==> src/rtl/pll_phase_pkg.sv <==
// Shared types and helpers for the PLL dynamic phase-shift controller.
package pll_phase_pkg;

    typedef enum logic [2:0] {
        S_IDLE,
        S_SETUP,
        S_PULSE,
        S_WAIT_LO,
        S_WAIT_HI,
        S_NEXT
    } state_e;

    localparam logic [1:0] ERR_NONE = 2'd0;
    localparam logic [1:0] ERR_IDX  = 2'd1;
    localparam logic [1:0] ERR_TMO  = 2'd2;
    localparam logic [1:0] ERR_LOCK = 2'd3;

    function automatic int unsigned chunk_min(input int unsigned rem,
                                              input int unsigned cap);
        return (rem < cap) ? rem : cap;
    endfunction

endpackage

==> src/rtl/pll_sync2.sv <==
// Two-flop synchroniser with synchronous active-high reset.
module pll_sync2 (
    input  logic clk_i,
    input  logic rst_i,
    input  logic d_i,
    output logic q_o
);

    logic meta_q;

    always_ff @(posedge clk_i) begin
        if (rst_i) begin
            meta_q <= 1'b0;
            q_o    <= 1'b0;
        end else begin
            meta_q <= d_i;
            q_o    <= meta_q;
        end
    end

endmodule

==> src/rtl/pll_phase_shift_ctrl.sv <==
// Splits signed phase-shift requests into PLL-sized chunks, runs the
// phase_en/phase_done exchange and tracks a per-counter phase position.
module pll_phase_shift_ctrl
    import pll_phase_pkg::*;
#(
    parameter int N_CNT        = 5,
    parameter int CNTSEL_W     = 5,
    parameter int NSHIFT_W     = 3,
    parameter int STEP_W       = 16,
    parameter int ACC_W        = 20,
    parameter int PHASE_EN_CYC = 2,
    parameter int DONE_TIMEOUT = 1023
) (
    input  logic                scanclk,
    input  logic                rst,
    input  logic                req_valid,
    output logic                req_ready,
    input  logic [CNTSEL_W-1:0] req_cnt,
    input  logic [STEP_W-1:0]   req_steps,
    input  logic                pll_locked,
    output logic [CNTSEL_W-1:0] cntsel,
    output logic [NSHIFT_W-1:0] num_phase_shifts,
    output logic                updn,
    output logic                phase_en,
    input  logic                phase_done,
    output logic                busy,
    output logic                done_p,
    output logic                err_p,
    output logic [1:0]          err_code,
    input  logic [CNTSEL_W-1:0] pos_sel,
    output logic [ACC_W-1:0]    pos_o
);

    localparam int PW = (PHASE_EN_CYC > 1) ? $clog2(PHASE_EN_CYC) : 1;
    localparam int TW = (DONE_TIMEOUT > 1) ? $clog2(DONE_TIMEOUT) : 1;
    localparam int unsigned CAP = (2 ** NSHIFT_W) - 1;
    localparam logic [CNTSEL_W-1:0] NCNT_L = CNTSEL_W'(N_CNT);

    state_e state_q, state_d;
    logic [CNTSEL_W-1:0] idx_q, idx_d, cntsel_q, cntsel_d;
    logic [NSHIFT_W-1:0] nps_q, nps_d;
    logic dir_q, dir_d, updn_q, updn_d;
    logic [STEP_W-1:0] rem_q, rem_d;
    logic [PW-1:0] pcnt_q, pcnt_d;
    logic [TW-1:0] tmr_q, tmr_d;
    logic done_q, done_d, err_q, err_d;
    logic [1:0] code_q, code_d;
    logic acc_en;
    logic pd_s, lk_s;
    logic [ACC_W-1:0] acc_q [N_CNT];

    pll_sync2 u_sync_pd (
        .clk_i (scanclk),
        .rst_i (rst),
        .d_i   (phase_done),
        .q_o   (pd_s)
    );

    pll_sync2 u_sync_lk (
        .clk_i (scanclk),
        .rst_i (rst),
        .d_i   (pll_locked),
        .q_o   (lk_s)
    );

    always_comb begin
        state_d  = state_q;
        idx_d    = idx_q;
        cntsel_d = cntsel_q;
        nps_d    = nps_q;
        dir_d    = dir_q;
        updn_d   = updn_q;
        rem_d    = rem_q;
        pcnt_d   = pcnt_q;
        tmr_d    = tmr_q;
        code_d   = code_q;
        done_d   = 1'b0;
        err_d    = 1'b0;
        acc_en   = 1'b0;
        unique case (state_q)
            S_IDLE: begin
                if (req_valid) begin
                    if (req_cnt >= NCNT_L) begin
                        err_d  = 1'b1;
                        code_d = ERR_IDX;
                    end else if (req_steps == '0) begin
                        done_d = 1'b1;
                        code_d = ERR_NONE;
                    end else begin
                        idx_d   = req_cnt;
                        dir_d   = ~req_steps[STEP_W-1];
                        rem_d   = req_steps[STEP_W-1]
                                ? (~req_steps + STEP_W'(1)) : req_steps;
                        state_d = S_SETUP;
                    end
                end
            end
            S_SETUP: begin
                cntsel_d = idx_q;
                updn_d   = dir_q;
                nps_d    = NSHIFT_W'(chunk_min(32'(rem_q), CAP));
                pcnt_d   = '0;
                state_d  = S_PULSE;
            end
            S_PULSE: begin
                if (pcnt_q == PW'(PHASE_EN_CYC - 1)) begin
                    tmr_d   = '0;
                    state_d = S_WAIT_LO;
                end else begin
                    pcnt_d = pcnt_q + PW'(1);
                end
            end
            S_WAIT_LO: begin
                if (!pd_s) begin
                    tmr_d   = '0;
                    state_d = S_WAIT_HI;
                end else if (tmr_q == TW'(DONE_TIMEOUT - 1)) begin
                    err_d   = 1'b1;
                    code_d  = ERR_TMO;
                    state_d = S_IDLE;
                end else begin
                    tmr_d = tmr_q + TW'(1);
                end
            end
            S_WAIT_HI: begin
                if (pd_s) begin
                    rem_d   = rem_q - STEP_W'(nps_q);
                    acc_en  = 1'b1;
                    state_d = S_NEXT;
                end else if (tmr_q == TW'(DONE_TIMEOUT - 1)) begin
                    err_d   = 1'b1;
                    code_d  = ERR_TMO;
                    state_d = S_IDLE;
                end else begin
                    tmr_d = tmr_q + TW'(1);
                end
            end
            S_NEXT: begin
                if (rem_q == '0) begin
                    done_d  = 1'b1;
                    code_d  = ERR_NONE;
                    state_d = S_IDLE;
                end else begin
                    state_d = S_SETUP;
                end
            end
            default: state_d = S_IDLE;
        endcase
        // Lock loss overrides any in-flight progress, including a completing chunk.
        if (state_q != S_IDLE && !lk_s) begin
            state_d = S_IDLE;
            done_d  = 1'b0;
            err_d   = 1'b1;
            code_d  = ERR_LOCK;
            acc_en  = 1'b0;
        end
    end

    always_ff @(posedge scanclk) begin
        if (rst) begin
            state_q  <= S_IDLE;
            idx_q    <= '0;
            cntsel_q <= '0;
            nps_q    <= '0;
            dir_q    <= 1'b0;
            updn_q   <= 1'b0;
            rem_q    <= '0;
            pcnt_q   <= '0;
            tmr_q    <= '0;
            done_q   <= 1'b0;
            err_q    <= 1'b0;
            code_q   <= ERR_NONE;
            for (int i = 0; i < N_CNT; i++) acc_q[i] <= '0;
        end else begin
            state_q  <= state_d;
            idx_q    <= idx_d;
            cntsel_q <= cntsel_d;
            nps_q    <= nps_d;
            dir_q    <= dir_d;
            updn_q   <= updn_d;
            rem_q    <= rem_d;
            pcnt_q   <= pcnt_d;
            tmr_q    <= tmr_d;
            done_q   <= done_d;
            err_q    <= err_d;
            code_q   <= code_d;
            for (int i = 0; i < N_CNT; i++) begin
                if (acc_en && idx_q == CNTSEL_W'(i)) begin
                    acc_q[i] <= dir_q ? acc_q[i] + ACC_W'(nps_q)
                                      : acc_q[i] - ACC_W'(nps_q);
                end
            end
        end
    end

    always_comb begin
        pos_o = '0;
        for (int i = 0; i < N_CNT; i++) begin
            if (pos_sel == CNTSEL_W'(i)) pos_o = acc_q[i];
        end
    end

    assign busy             = (state_q != S_IDLE);
    assign req_ready        = ~busy;
    assign phase_en         = (state_q == S_PULSE) && lk_s;
    assign cntsel           = cntsel_q;
    assign num_phase_shifts = nps_q;
    assign updn             = updn_q;
    assign done_p           = done_q;
    assign err_p            = err_q;
    assign err_code         = code_q;

endmodule
==> config.mk <==
export PLATFORM = asap7
export DESIGN_NAME = pll_phase_shift_ctrl
export DESIGN_NICKNAME = d
export VERILOG_FILES = /design/src/rtl/pll_phase_pkg.sv /design/src/rtl/pll_sync2.sv /design/src/rtl/pll_phase_shift_ctrl.sv
export SDC_FILE = /design/constraint.sdc
export NUM_CORES = 1
export LEC_CHECK = 0
export BUFFER_PORTS_ARGS = -buffer_cell BUFx2_ASAP7_75t_R
export CAP_MARGIN = 10
export CORE_AREA = 2 2 20.3 20.5
export CORNER = TC
export CTS_BUF_LIST = BUFx4_ASAP7_75t_R
export DETAILED_ROUTE_END_ITERATION = 10
export DIE_AREA = 0 0 22.3 22.5
export PLACE_DENSITY = 0.78
export SYNTH_ARGS = -nofsm -noshare
export SYNTH_HDL_FRONTEND = slang
export SYNTH_SLANG_ARGS = --single-unit
==> constraint.sdc <==
# times in ps, capacitances in fF
create_clock -name scanclk -period 1000 [get_ports scanclk]
set_input_delay 50 -clock scanclk [delete_from_list [all_inputs] [get_ports scanclk]]
set_output_delay 50 -clock scanclk [all_outputs]
set_load 1 [all_outputs]
Word level (Yosys, flattened, before mapping)
Memory sizes are Yosys's and may differ from the RTL's. Cells that the tools add are included.

Order comparisons: 2. Reduce and logical (&&, ||, !) cells: 24. Equal/unequal tests: 25. Muxes and demuxes: 79. Bitwise logic cells: 10. $add $sub $neg: 14.

Operator list (number): 20-bit 2-to-1 mux (15); 20-bit by 3-bit adder with 20-bit output (5); 20-bit by 3-bit subtractor with 20-bit output (5); 16-bit 2-to-1 mux (5); 10-bit 2-to-1 mux (4); 16-bit zero test (2); 1-bit 2-to-1 mux (32); 16-bit case mux with 2 select lines (1); 10-bit case mux with 3 select lines (1); 3-bit 2-to-1 mux (8); 5-bit by 2-bit == test with 1-bit output (second input constant) (4); 3-bit case mux with 6 select lines (1); 16-bit by 1-bit adder with 16-bit output (second input constant) (1); 16-bit by 3-bit less-than comparator with 1-bit output (second input constant) (1); 2-bit 2-to-1 mux (8); 16-bit NOT (1); 16-bit by 3-bit subtractor with 16-bit output (1); 10-bit by 1-bit adder with 10-bit output (second input constant) (1); 10-bit == test (second input constant) (1); 5-bit by 1-bit == test with 1-bit output (second input constant) (2); 5-bit by 3-bit == test with 1-bit output (second input constant) (2); 5-bit zero test (2); 2-bit != test (second input constant) (5); 3-bit != test (second input constant) (3); 24 further kinds (43).

Output and inout port bits: 36. Bits of input ports: 31. Memories: 1. Bits in registers: 53. RAM bits: 100.

Memories: acc_q (words 5, bits a word 20, rd ports 5, clocked after Yosys merged registers in 0, write ports 5, line pll_phase_shift_ctrl.sv:50) `logic [ACC_W-1:0] acc_q [N_CNT];`.

Longest topological paths before layout
Gate-level depths: netlist of the first run.

Word-level depth: 8. Gate-level depth with buffers: 16.

Hierarchy
A second synthesis of the first run with hierarchy kept.

Cell total of the unflattened synthesis: 1598. Area total of the unflattened synthesis: 186.464 sq um.

Modules (own cells, without submodules): pll_phase_shift_ctrl (area an instance 184.627 sq um, sequential area each 43.448 sq um, cells each 1586, times used 1); pll_sync2 (area an instance 0.919 sq um, sequential area each 0.583 sq um, cells each 6, times used 2).

Worst setup path before layout of the first run
No wires, ideal clock.

Kind: flip-flop to flip-flop. From: register nps_q[0] (netlist: num_phase_shifts[0]). To: memory acc_q[3][17] (netlist: acc_q[0][77]). Setup time: 19.8 ps. Arrival time: 599.7 ps. Stages on the path, launching flop included: 17. Clock period less this slack: 619.5 ps. Data required time: 980.2 ps. Path slack: 380.5 ps. Cells stage by stage: DFFHQNx1 > BUFx2 > INVx1 > AND2x2 > XNOR2x2 > FAx1 > INVx1 > FAx1 > AND4x1 > OR3x1 > AO221x1 > AO221x1 > AND2x2 > AND5x1 > AO21x1 > AND3x1 > AO21x1.

RTL lines: start, declared (line pll_phase_shift_ctrl.sv:41) `logic [NSHIFT_W-1:0] nps_q, nps_d;`; start signal, assigned (line pll_phase_shift_ctrl.sv:178) `nps_q <= nps_d;`; end, declared (line pll_phase_shift_ctrl.sv:50).

==> results of run 1 <==
[sequential cells by signal, indices dropped and copies added, names as in the netlist, 2 cells and up]
name / flops
state_q: 3
tmr_q: 10
num_phase_shifts: 3
cntsel: 5
rem_q: 16
idx_q: 5
acc_q: 100
err_code: 2
[cell type report]
class                      count  area [um2]  share of cell area (%)
clock buffer                  18        1.84                   0.999
clock inverter                13       0.977                   0.531
inverter                     149        6.52                    3.54
multi-input combinational   1115         120                    65.5
sequential                   153        44.6                    24.3
tap                          134        3.91                    2.13
timing repair buffer          75        5.60                    3.04
[power by group]
| group | leakage [nW] | total, mW | internal (mW) | switching (mW) |
|---|---|---|---|---|
| logic | 133 | 0.549 | 0.252 | 0.296 |
| registers | 33.6 | 0.227 | 0.205 | 0.0211 |
| clock network | 3.20 | 0.108 | 0.0372 | 0.0705 |
| total | 170 | 0.883 | 0.495 | 0.388 |
[worst max-delay path by stage]
stage,depth (start not counted),to,from
after floorplan,16,acc_q[0][77],num_phase_shifts[0]
after global placement,14,acc_q[0][77],dir_q
after detailed placement,14,acc_q[0][79],dir_q
after CTS,14,acc_q[0][77],dir_q
after global routing,14,acc_q[0][79],dir_q
final,14,acc_q[0][77],dir_q
[kinds of logic (layout without fill, tap and decap cells)]
kind of cell | after synthesis | in the layout | share of synthesized area (%)
AND/OR/NAND/NOR | 553 | 553 | 28.8
AO/OA/AOI/OAI | 489 | 489 | 30.7
buffers and inverters | 292 | 255 | 9.32
flip-flops | 153 | 153 | 24.5
XOR/XNOR | 57 | 57 | 5.02
adder cells (fa/ha/maj) | 16 | 16 | 1.63
[repair_timing]
item,CTS,global route
endpoints found under the setup margin,0,0
hold endpoints to repair,2,0
hold buffers,4,0
[metal layers]
metal  track usage (%)  vias to the layer above
M1                   -                     5523
M2                23.3                     8086
M3                19.3                     1016
M4                2.70                       50
M5                1.42                        0
M6                   0                        0
M7                   0                        -
[cell usage in the layout, fill, tap and decap left out, types with 5 or more instances in the layout]
cell type,synthesis,routed
AND2x2,52,52
AND3x1,128,128
AND4x1,46,46
AND5x1,29,29
AO21x1,164,163
AO22x1,12,12
AO32x1,16,16
AOI211x1,10,10
AOI21x1,27,27
AOI22x1,5,5
BUFx2,142,70
BUFx4,0,18
DFFHQNx1,153,153
FAx1,12,12
INVx1,149,149
NAND2x1,91,91
NAND3x1,6,6
NOR2x1,42,42
NOR3x1,9,9
OA211x2,26,26
OA21x2,61,61
OA222x2,20,20
OA22x2,24,24
OA31x2,8,8
OAI21x1,97,97
OAI22x1,10,10
OR2x2,16,16
OR3x1,67,67
OR4x1,39,39
OR5x1,28,28
XNOR2x2,43,43
XOR2x2,14,14
[worst min-delay path, cell delays in order]
cell and delay, ps:
BUFx2 21, AO21x1 23, AND3x1 14
==> impl_metrics.csv, run 1 <==
group,metric,value,unit
placement,dp_slack,332,ps
logic_synthesis,ys_warn_count,1,
clock_tree,cts.root.buffer_cell,"BUFx4",
floorplanning,initial_core_util,55.3,%
placement,dp_hpwl,2.98,mm
clock_tree,cts_buffer_depth,2,
critical_path,crit_required,1067,ps
timing,slew_violations,0,
drt,viasPerCell,8.86,
floorplanning,rows,67,
critical_path,cp.buffers_inverters,2,
clock_tree,ctsHtreeMaxLevel,4,
grt,grt_pass1_wl,6.47,mm
logic_synthesis,synth_area_leaders,"DFFHQNx1 25%, AO21x1 7.9%, OAI21x1 6.2%",
grt,grt_start_max_net_pins,80,
drt,drt_first_pass_iters,4,
placement,place_congestion,0.572,
hold_path,min_path_cells,3,
drt,highest_layer,"M5",
timing,layout_setup_ws,322,ps
critical_path,start_kind,"flop",
timing,hold_viol,0,
timing,setup_viol,0,
placement,portBuffers,66,
finish,design_area,184,um2
power,leakage,170,nW
logic_synthesis,syn_inst,1560,
critical_path,cp_top_family,"simple AND/OR/NAND/NOR gates",
hold_path,min_from,"req_valid",
power,fin_total_pwr,0.883,mW
grt,grt-ovfl-total,0,
drt,drc,0,
logic_synthesis,yosysMostFrequentCell,"AO21x1",
logic_synthesis,avgSynthCellArea,0.117,um2
timing,period_share,67.8,%
floorplanning,die_w,22.3,um
logic_synthesis,synth_cell_types,38,
floorplanning,ios,67,
finish,area_growth,1.04,%
finish,layout-drive-gt1-share,25.0,%
placement,dpl-instance-area,181,um2
timing,slew_headroom,22.8,%
timing,tightest_slew,247,ps
critical_path,end_kind,"flop",
finish,final_util,55.9,%
floorplanning,die_area,502,um2
timing,fin_crit,678,ps
logic_synthesis,yosys.area.top_type,"DFFHQNx1",
clock_tree,ctsResizeCount,0,
run_status,outcome,"complete, no violations",
timing,hold-worst-slack,12.4,ps
critical_path,cp.arrival,745,ps
finish,final_nets,1554,
timing,rsz0062_at_grt,"false",
hold_path,hold_class,"input pin to flop",
clock_tree,cts_tree,"built",
timing,finClkSkew,7.32,ps
drt,ant_nets,0,
finish,final_cells,1657,
drt,wl_m3,2.03,mm
logic_synthesis,synth_top_area_share,24.5,%
logic_synthesis,async_flop_share,0,%
critical_path,critPathKind,"flop to flop",
timing,setup_tns,0,ps
drt,vias,14700,
run,maxCapViolations,0,
critical_path,critical_path.max_fanout,17,
critical_path,rr_endpoint,"acc_q[0][77]",
clock_tree,path_clk_slew,29,ps
drt,drt_wl_total,4.17,mm
floorplanning,core,329,um2
critical_path,reg2reg_depth,14,
logic_synthesis,synth_fp_nets,1603,
drt,drt_iter0_markers,466,
floorplanning,die_y,22.5,um
power,vdd_drop_max,0.00228,V
critical_path,slowest_delay,108,ps
logic_synthesis,netlist_area,182,um2
logic_synthesis,synth_seq_cells,153,
clock_tree,postCtsSetupRepairBufs,0,
drt,dr_wl_m4,489,um
logic_synthesis,ys_seq_area_share,24.5,%
hold_path,hold_end,"state_q[0]",
placement,numPlacedInstances,1622,
drt,m2_length,1.60,mm
clock_tree,cts_buffers,17,
logic_synthesis,synthFlopType,"DFFHQNx1",
finish,n_antenna_cell,0,
clock_tree,cts_num_sinks,153,
critical_path,critical_path.slowest_cell,"DFFHQNx1",
grt,grt_pass1_vias,12400,
critical_path,ff2ff_setup_slack,322,ps
logic_synthesis,ys_top_cells_by_count,"164 x AO21x1, 153 x DFFHQNx1, 149 x INVx1, 142 x BUFx2, 128 x AND3x1",
critical_path,r2r-start,"dir_q",
critical_path,cp_cell_sequence,"INVx1 > OR3x1 > NAND2x1 > INVx1 > FAx1 > AND4x1 > OR3x1 > AO221x1 > AO221x1 > AND2x2 > AND5x1 > AO21x1 > AND3x1 > AO21x1",
finish,fill_cells,1705,
drt,wl_per_cell,2.52,um
grt,grt_usage,9.66,%
clock_tree,worstSkewPairLatency,81,ps
power,power_density,4800,nW/um2
timing,fmax,1.47,GHz
(Power assumes the default switching activity.)
==> run 2: changes to the inputs <==
clock period = 685 ps   (was 1000 ps; I/O delays follow)
==> run 2 against run 1 <==
  * Die area unchanged
  * Wire length increased by 0.74%
  * Setup slack got worse by 240 ps
  * Fmax increased by 13%
  * Via count increased by 1.5%
  * First-iteration DRC count decreased by 13%
  * Critical path type unchanged
  * Highest routed layer unchanged
==> impl_metrics.csv, run 2 (same netlist as run 1, synthesis figures left out) <==
group,metric,value,unit
run_status,outcome,"complete, no violations",
grt,grt-ovfl-total,0,
finish,multi_input_area,120,um2
placement,place_congestion,0.584,
floorplanning,ios,67,
placement,portBuffers,66,
finish,largest_register_ffs,100,
placement,dpl-instance-area,182,um2
power,leakage,174,nW
placement,dp_slack,96.2,ps
floorplanning,die_y,22.5,um
clock_tree,cts.root.buffer_cell,"BUFx4",
clock_tree,cts_buffers,17,
floorplanning,core,329,um2
timing,fin_crit,599,ps
clock_tree,cts_tree,"built",
timing,fmax,1.67,GHz
clock_tree,worstSkewPairLatency,82,ps
timing,slew_violations,0,
clock_tree,postCtsSetupRepairBufs,0,
clock_tree,ctsHtreeMaxLevel,4,
drt,vias,14900,
critical_path,slowest_delay,61,ps
floorplanning,initial_core_util,55.3,%
drt,ant_nets,0,
placement,numPlacedInstances,1634,
grt,use_m4,2.88,%
placement,dp_hpwl,3.00,mm
finish,design_area,187,um2
floorplanning,die_area,502,um2
critical_path,critical_path.max_fanout,5,
floorplanning,rows,67,
floorplanning,die_w,22.3,um
finish,final_util,56.8,%
finish,layout_commonest_cell,"AO21x1",
critical_path,reg2reg_depth,15,
drt,drc,0,
timing,rsz0062_at_grt,"false",
finish,regMostFlops,"acc_q",
critical_path,critical_path.slowest_cell,"FAx1",
finish,final_nets,1574,
power,power_density,7090,nW/um2
critical_path,path_depth,15,
hold_path,min_path_cells,3,
timing,layout_setup_ws,85.5,ps
clock_tree,path_clk_slew,31,ps
timing,hold_viol,0,
run,maxCapViolations,0,
grt,grtUsagem2,23.3,%
critical_path,cp.buffers_inverters,2,
finish,n_antenna_cell,0,
critical_path,cp.arrival,669,ps
timing,hold-worst-slack,7.70,ps
grt,grt_start_max_net_pins,45,
power,vdd_drop_max,0.00274,V
finish,final_cells,1678,
drt,drt_iter0_markers,406,
drt,viasPerCell,8.88,
finish,final_cell_mix,"163 x AO21x1, 153 x DFFHQNx1, 149 x INVx1, 128 x AND3x1, 97 x OAI21x1",
finish,register_area,44.6,um2
finish,area_growth,2.83,%
timing,period_share,87.5,%
drt,drt_first_pass_iters,4,
timing,finClkSkew,7.37,ps
hold_path,hold_class,"input pin to flop",
power,fin_total_pwr,1.33,mW
finish,top_regs,"acc_q x100, rem_q x16, tmr_q x10",
finish,fill_cells,1714,
grt,grt_usage,9.75,%
grt,m3_usage,19.7,%
critical_path,crit_required,755,ps
timing,setup_tns,0,ps
critical_path,start_kind,"flop",
timing,slew_headroom,27.6,%
critical_path,end_kind,"flop",
critical_path,cp_top_family,"simple AND/OR/NAND/NOR gates",
critical_path,ff2ff_setup_slack,86,ps
drt,drt_wl_total,4.20,mm
finish,layout-drive-gt1-share,26.0,%
timing,tightest_slew,232,ps
grt,grt_pass1_vias,12800,
critical_path,critPathKind,"flop to flop",
clock_tree,cts_num_sinks,153,
critical_path,cp_cell_sequence,"INVx1 > AND2x2 > XNOR2x2 > FAx1 > INVx1 > FAx1 > AND4x1 > OR3x1 > AO221x1 > AO221x1 > AND2x2 > AND5x1 > AO21x1 > AND3x1 > AO21x1",
grt,grt_pass1_wl,6.53,mm
timing,setup_viol,0,
clock_tree,cts_buffer_depth,2,
drt,wl_per_cell,2.51,um
grt,grt.busiest_layer,"M2",
## run 2: cell types whose count changed in the layout (fill, tap and decap cells not counted), sizes merged
cell,before,now
BUF,93,112
CKINVDC,0,5
INV,162,159
## run 2: cell type report
class                      count  share of cell area, %
clock buffer                  17                  0.927
clock inverter                15                   1.44
inverter                     149                   3.48
multi-input combinational   1115                   64.4
sequential                   153                   23.8
tap                          134                   2.09
timing repair buffer          95                   3.86
## run 2: timing repair
item,4_1_cts,5_1_grt
hold buffers,10,2
endpoints found under the hold margin,5,2
resized for setup,0,0
## run 2: per-layer routing
layer  share of wire [%]  vias to the layer above  routed length, um
M3                    49                     1170               2070
M7                     0                        -                  0
M6                     0                        0                  0
M4                    14                       47                570
M1                     -                     5564                  -
M2                    36                     8120               1520
M5                  0.93                        0                 39
## run 2: worst paths after layout
kind	from	endpoint
hold / removal	req_cnt[2]	idx_q[2]
hold reg to reg	u_sync_pd.meta_q	u_sync_pd.q_o
setup reg to reg	num_phase_shifts[0]	acc_q[0][77]
setup / recovery	num_phase_shifts[0]	acc_q[0][77]
## run 2: power breakdown
group          leakage [nW]  switching, mW  total (mW)  internal, mW
Sequential             33.6         0.0241       0.324         0.300
Clock                  4.11          0.119       0.179        0.0594
Combinational           136          0.447       0.825         0.377
## run 2: worst reg2reg max path, stage by stage, from the launching register on
cell and delay [ps]:
DFFHQNx1 58, INVx1 25, AND2x2 27, XNOR2x2 53, FAx1 53, INVx1 38
FAx1 61, AND4x1 41, OR3x1 24, AO221x1 32, AO221x1 40, AND2x2 27
AND5x1 41, AO21x1 25, AND3x1 26, AO21x1 17
==> run 3: changes to the inputs <==
CORE_AREA = 1 1 19.3 19.5   (was 2 2 20.3 20.5)
DIE_AREA = 0 0 20.3 20.5   (was 0 0 22.3 22.5)
==> run 3 against run 2 <==
  * Non-clock buffer count is 3 lower
  * Total power down 0.75%
  * Sequential power hardly changed
  * Wire length fell by 0.38%
  * Cell area fell by 0.34%
  * Clock power about the same
  * Sequential cell count did not move
  * Utilization shrank 1.2 points
  * First-iteration DRC count down 11%
  * Combinational power decreased by 1%
  * Count of clock-buffer cells in the layout stayed put
  * Critical path depth did not move
  * Critical path type unchanged
==> impl_metrics.csv, run 3 (same netlist as run 1, synthesis figures left out) <==
group,metric,value,unit
power,vdd_drop_max,0.00312,V
clock_tree,cts_buffer_depth,2,
clock_tree,ctsResizeCount,0,
drt,drt_first_pass_iters,4,
drt,wl_m3,2.16,mm
timing,finClkSkew,7.56,ps
critical_path,ff2ff_setup_slack,91,ps
finish,top_regs,"acc_q x100, rem_q x16, tmr_q x10",
clock_tree,worstSkewPairLatency,82,ps
finish,regMostFlops,"acc_q",
drt,drt_wl_total,4.19,mm
critical_path,end_kind,"flop",
power,power_density,7060,nW/um2
critical_path,r2r-start,"num_phase_shifts[0]",
critical_path,rr_endpoint,"acc_q[0][79]",
grt,grt_usage,12.0,%
finish,n_antenna_cell,0,
drt,ant_nets,0,
grt,grt_pass1_vias,12800,
finish,layout_commonest_cell,"AO21x1",
power,fin_total_pwr,1.32,mW
critical_path,critPathKind,"flop to flop",
finish,final_nets,1571,
critical_path,path_depth,15,
timing,setup_tns,0,ps
critical_path,crit_required,755,ps
critical_path,cp_cell_sequence,"INVx1 > AND2x2 > XNOR2x2 > FAx1 > INVx1 > FAx1 > AND4x1 > OR3x1 > AO22x1 > AO22x1 > AND5x1 > AO21x1 > AO22x1 > AND3x1 > AO21x1",
floorplanning,die_area,416,um2
timing,hold_viol,0,
critical_path,critPathLaunch,"num_phase_shifts[0]",
grt,grt-ovfl-total,0,
hold_path,min_path_cells,4,
critical_path,critical_path.slowest_cell,"DFFHQNx1",
critical_path,crit_top_cell,"AO22x1",
placement,portBuffers,66,
clock_tree,cts_buffers,17,
clock_tree,cts_tree,"built",
placement,place_congestion,0.610,
drt,dr_wl_m4,485,um
drt,vias,14800,
floorplanning,die_w,20.3,um
clock_tree,cts.root.buffer_cell,"BUFx4",
critical_path,cp_top_family,"simple AND/OR/NAND/NOR gates",
critical_path,cp.buffers_inverters,2,
timing,slew_violations,0,
finish,final_cells,1677,
power,leakage,173,nW
floorplanning,rows,68,
timing,rsz0062_at_grt,"false",
finish,largest_register_ffs,100,
drt,wl_per_cell,2.50,um
timing,fmax,1.68,GHz
timing,period_share,86.8,%
drt,drt_iter0_markers,362,
grt,grt_start_max_net_pins,52,
drt,viasPerCell,8.80,
floorplanning,initial_core_util,54.3,%
timing,fin_crit,594,ps
clock_tree,postCtsSetupRepairBufs,0,
clock_tree,ctsHtreeMaxLevel,4,
clock_tree,path_clk_slew,31,ps
finish,final_cell_mix,"163 x AO21x1, 153 x DFFHQNx1, 149 x INVx1, 128 x AND3x1, 97 x OAI21x1",
critical_path,start_kind,"flop",
timing,tightest_slew,238,ps
critical_path,slowest_delay,57,ps
finish,fill_cells,1737,
drt,m2_length,1.49,mm
floorplanning,die_y,20.5,um
finish,layout-drive-gt1-share,25.8,%
clock_tree,postCtsHoldBufs,10,
run_status,outcome,"complete, no violations",
floorplanning,core,335,um2
critical_path,critPathCapture,"acc_q[0][79]",
critical_path,reg2reg_depth,15,
timing,setup_viol,0,
critical_path,critical_path.max_fanout,5,
hold_path,hold_class,"input pin to flop",
timing,slew_headroom,25.6,%
clock_tree,cts_num_sinks,153,
placement,dp_hpwl,2.99,mm
grt,grt_pass1_wl,6.47,mm
drt,drc,0,
critical_path,cp.arrival,665,ps
floorplanning,ios,67,
finish,area_growth,2.48,%
run,maxCapViolations,0,
placement,numPlacedInstances,1632,
## run 3: worst register-to-register path: stages (launching register included)
cell and delay (ps):
DFFHQNx1 57, INVx1 26, AND2x2 28, XNOR2x2 53, FAx1 54, INVx1 38, FAx1 57, AND4x1 40
OR3x1 23, AO22x1 44, AO22x1 29, AND5x1 42, AO21x1 20, AO22x1 30, AND3x1 26, AO21x1 17
## run 3: routing by layer
| metal | vias up | share of wire, % | track usage (%) |
|---|---|---|---|
| M1 | 5557 | - | - |
| M2 | 8054 | 36 | 27.0 |
| M3 | 1078 | 52 | 25.8 |
| M4 | 58 | 12 | 3.25 |
| M5 | 2 | 1.2 | 1.71 |
| M6 | 2 | 0 | 0 |
| M7 | - | 0 | 0 |
## run 3: power breakdown
part           switching, mW  leakage (nW)  internal, mW
clock network          0.119          4.13        0.0593
logic                  0.441           135         0.373
registers             0.0246          33.6         0.300
## run 3: how the worst min path moves through the flow
stage	startpoint	to
floorplan	pll_locked	u_sync_lk.meta_q
global placement	u_sync_lk.meta_q	u_sync_lk.q_o
detailed placement	u_sync_pd.meta_q	u_sync_pd.q_o
CTS	req_cnt[2]	idx_q[2]
global route	req_steps[2]	rem_q[2]
finish	req_steps[2]	rem_q[2]
## run 3: cell type report
cell class | instances | area (um2) | area share [%]
clock buffers | 17 | 1.74 | 0.930
flip-flops and latches | 153 | 44.6 | 23.9
repair buffers | 92 | 6.95 | 3.73
inverters | 149 | 6.52 | 3.49
clock inverters | 15 | 2.27 | 1.22
well taps | 136 | 3.97 | 2.13
multi-input cells | 1115 | 120 | 64.6
## run 3: through the flow
| stage | worst slack, ps | instance area (um2) | util (%) | hold WS, ps |
|---|---|---|---|---|
| after floorplan | 65.5 | 182 | - | 40.3 |
| after global placement | 109 | 182 | 54.2 | 49.2 |
| after detailed placement | 99.3 | 182 | 54.2 | 50.1 |
| after CTS | 97.8 | 186 | 55.6 | 2.12 |
| after global routing | 70.3 | 186 | 55.6 | 2.00 |
| final | 90.5 | 186 | 55.6 | 9.13 |
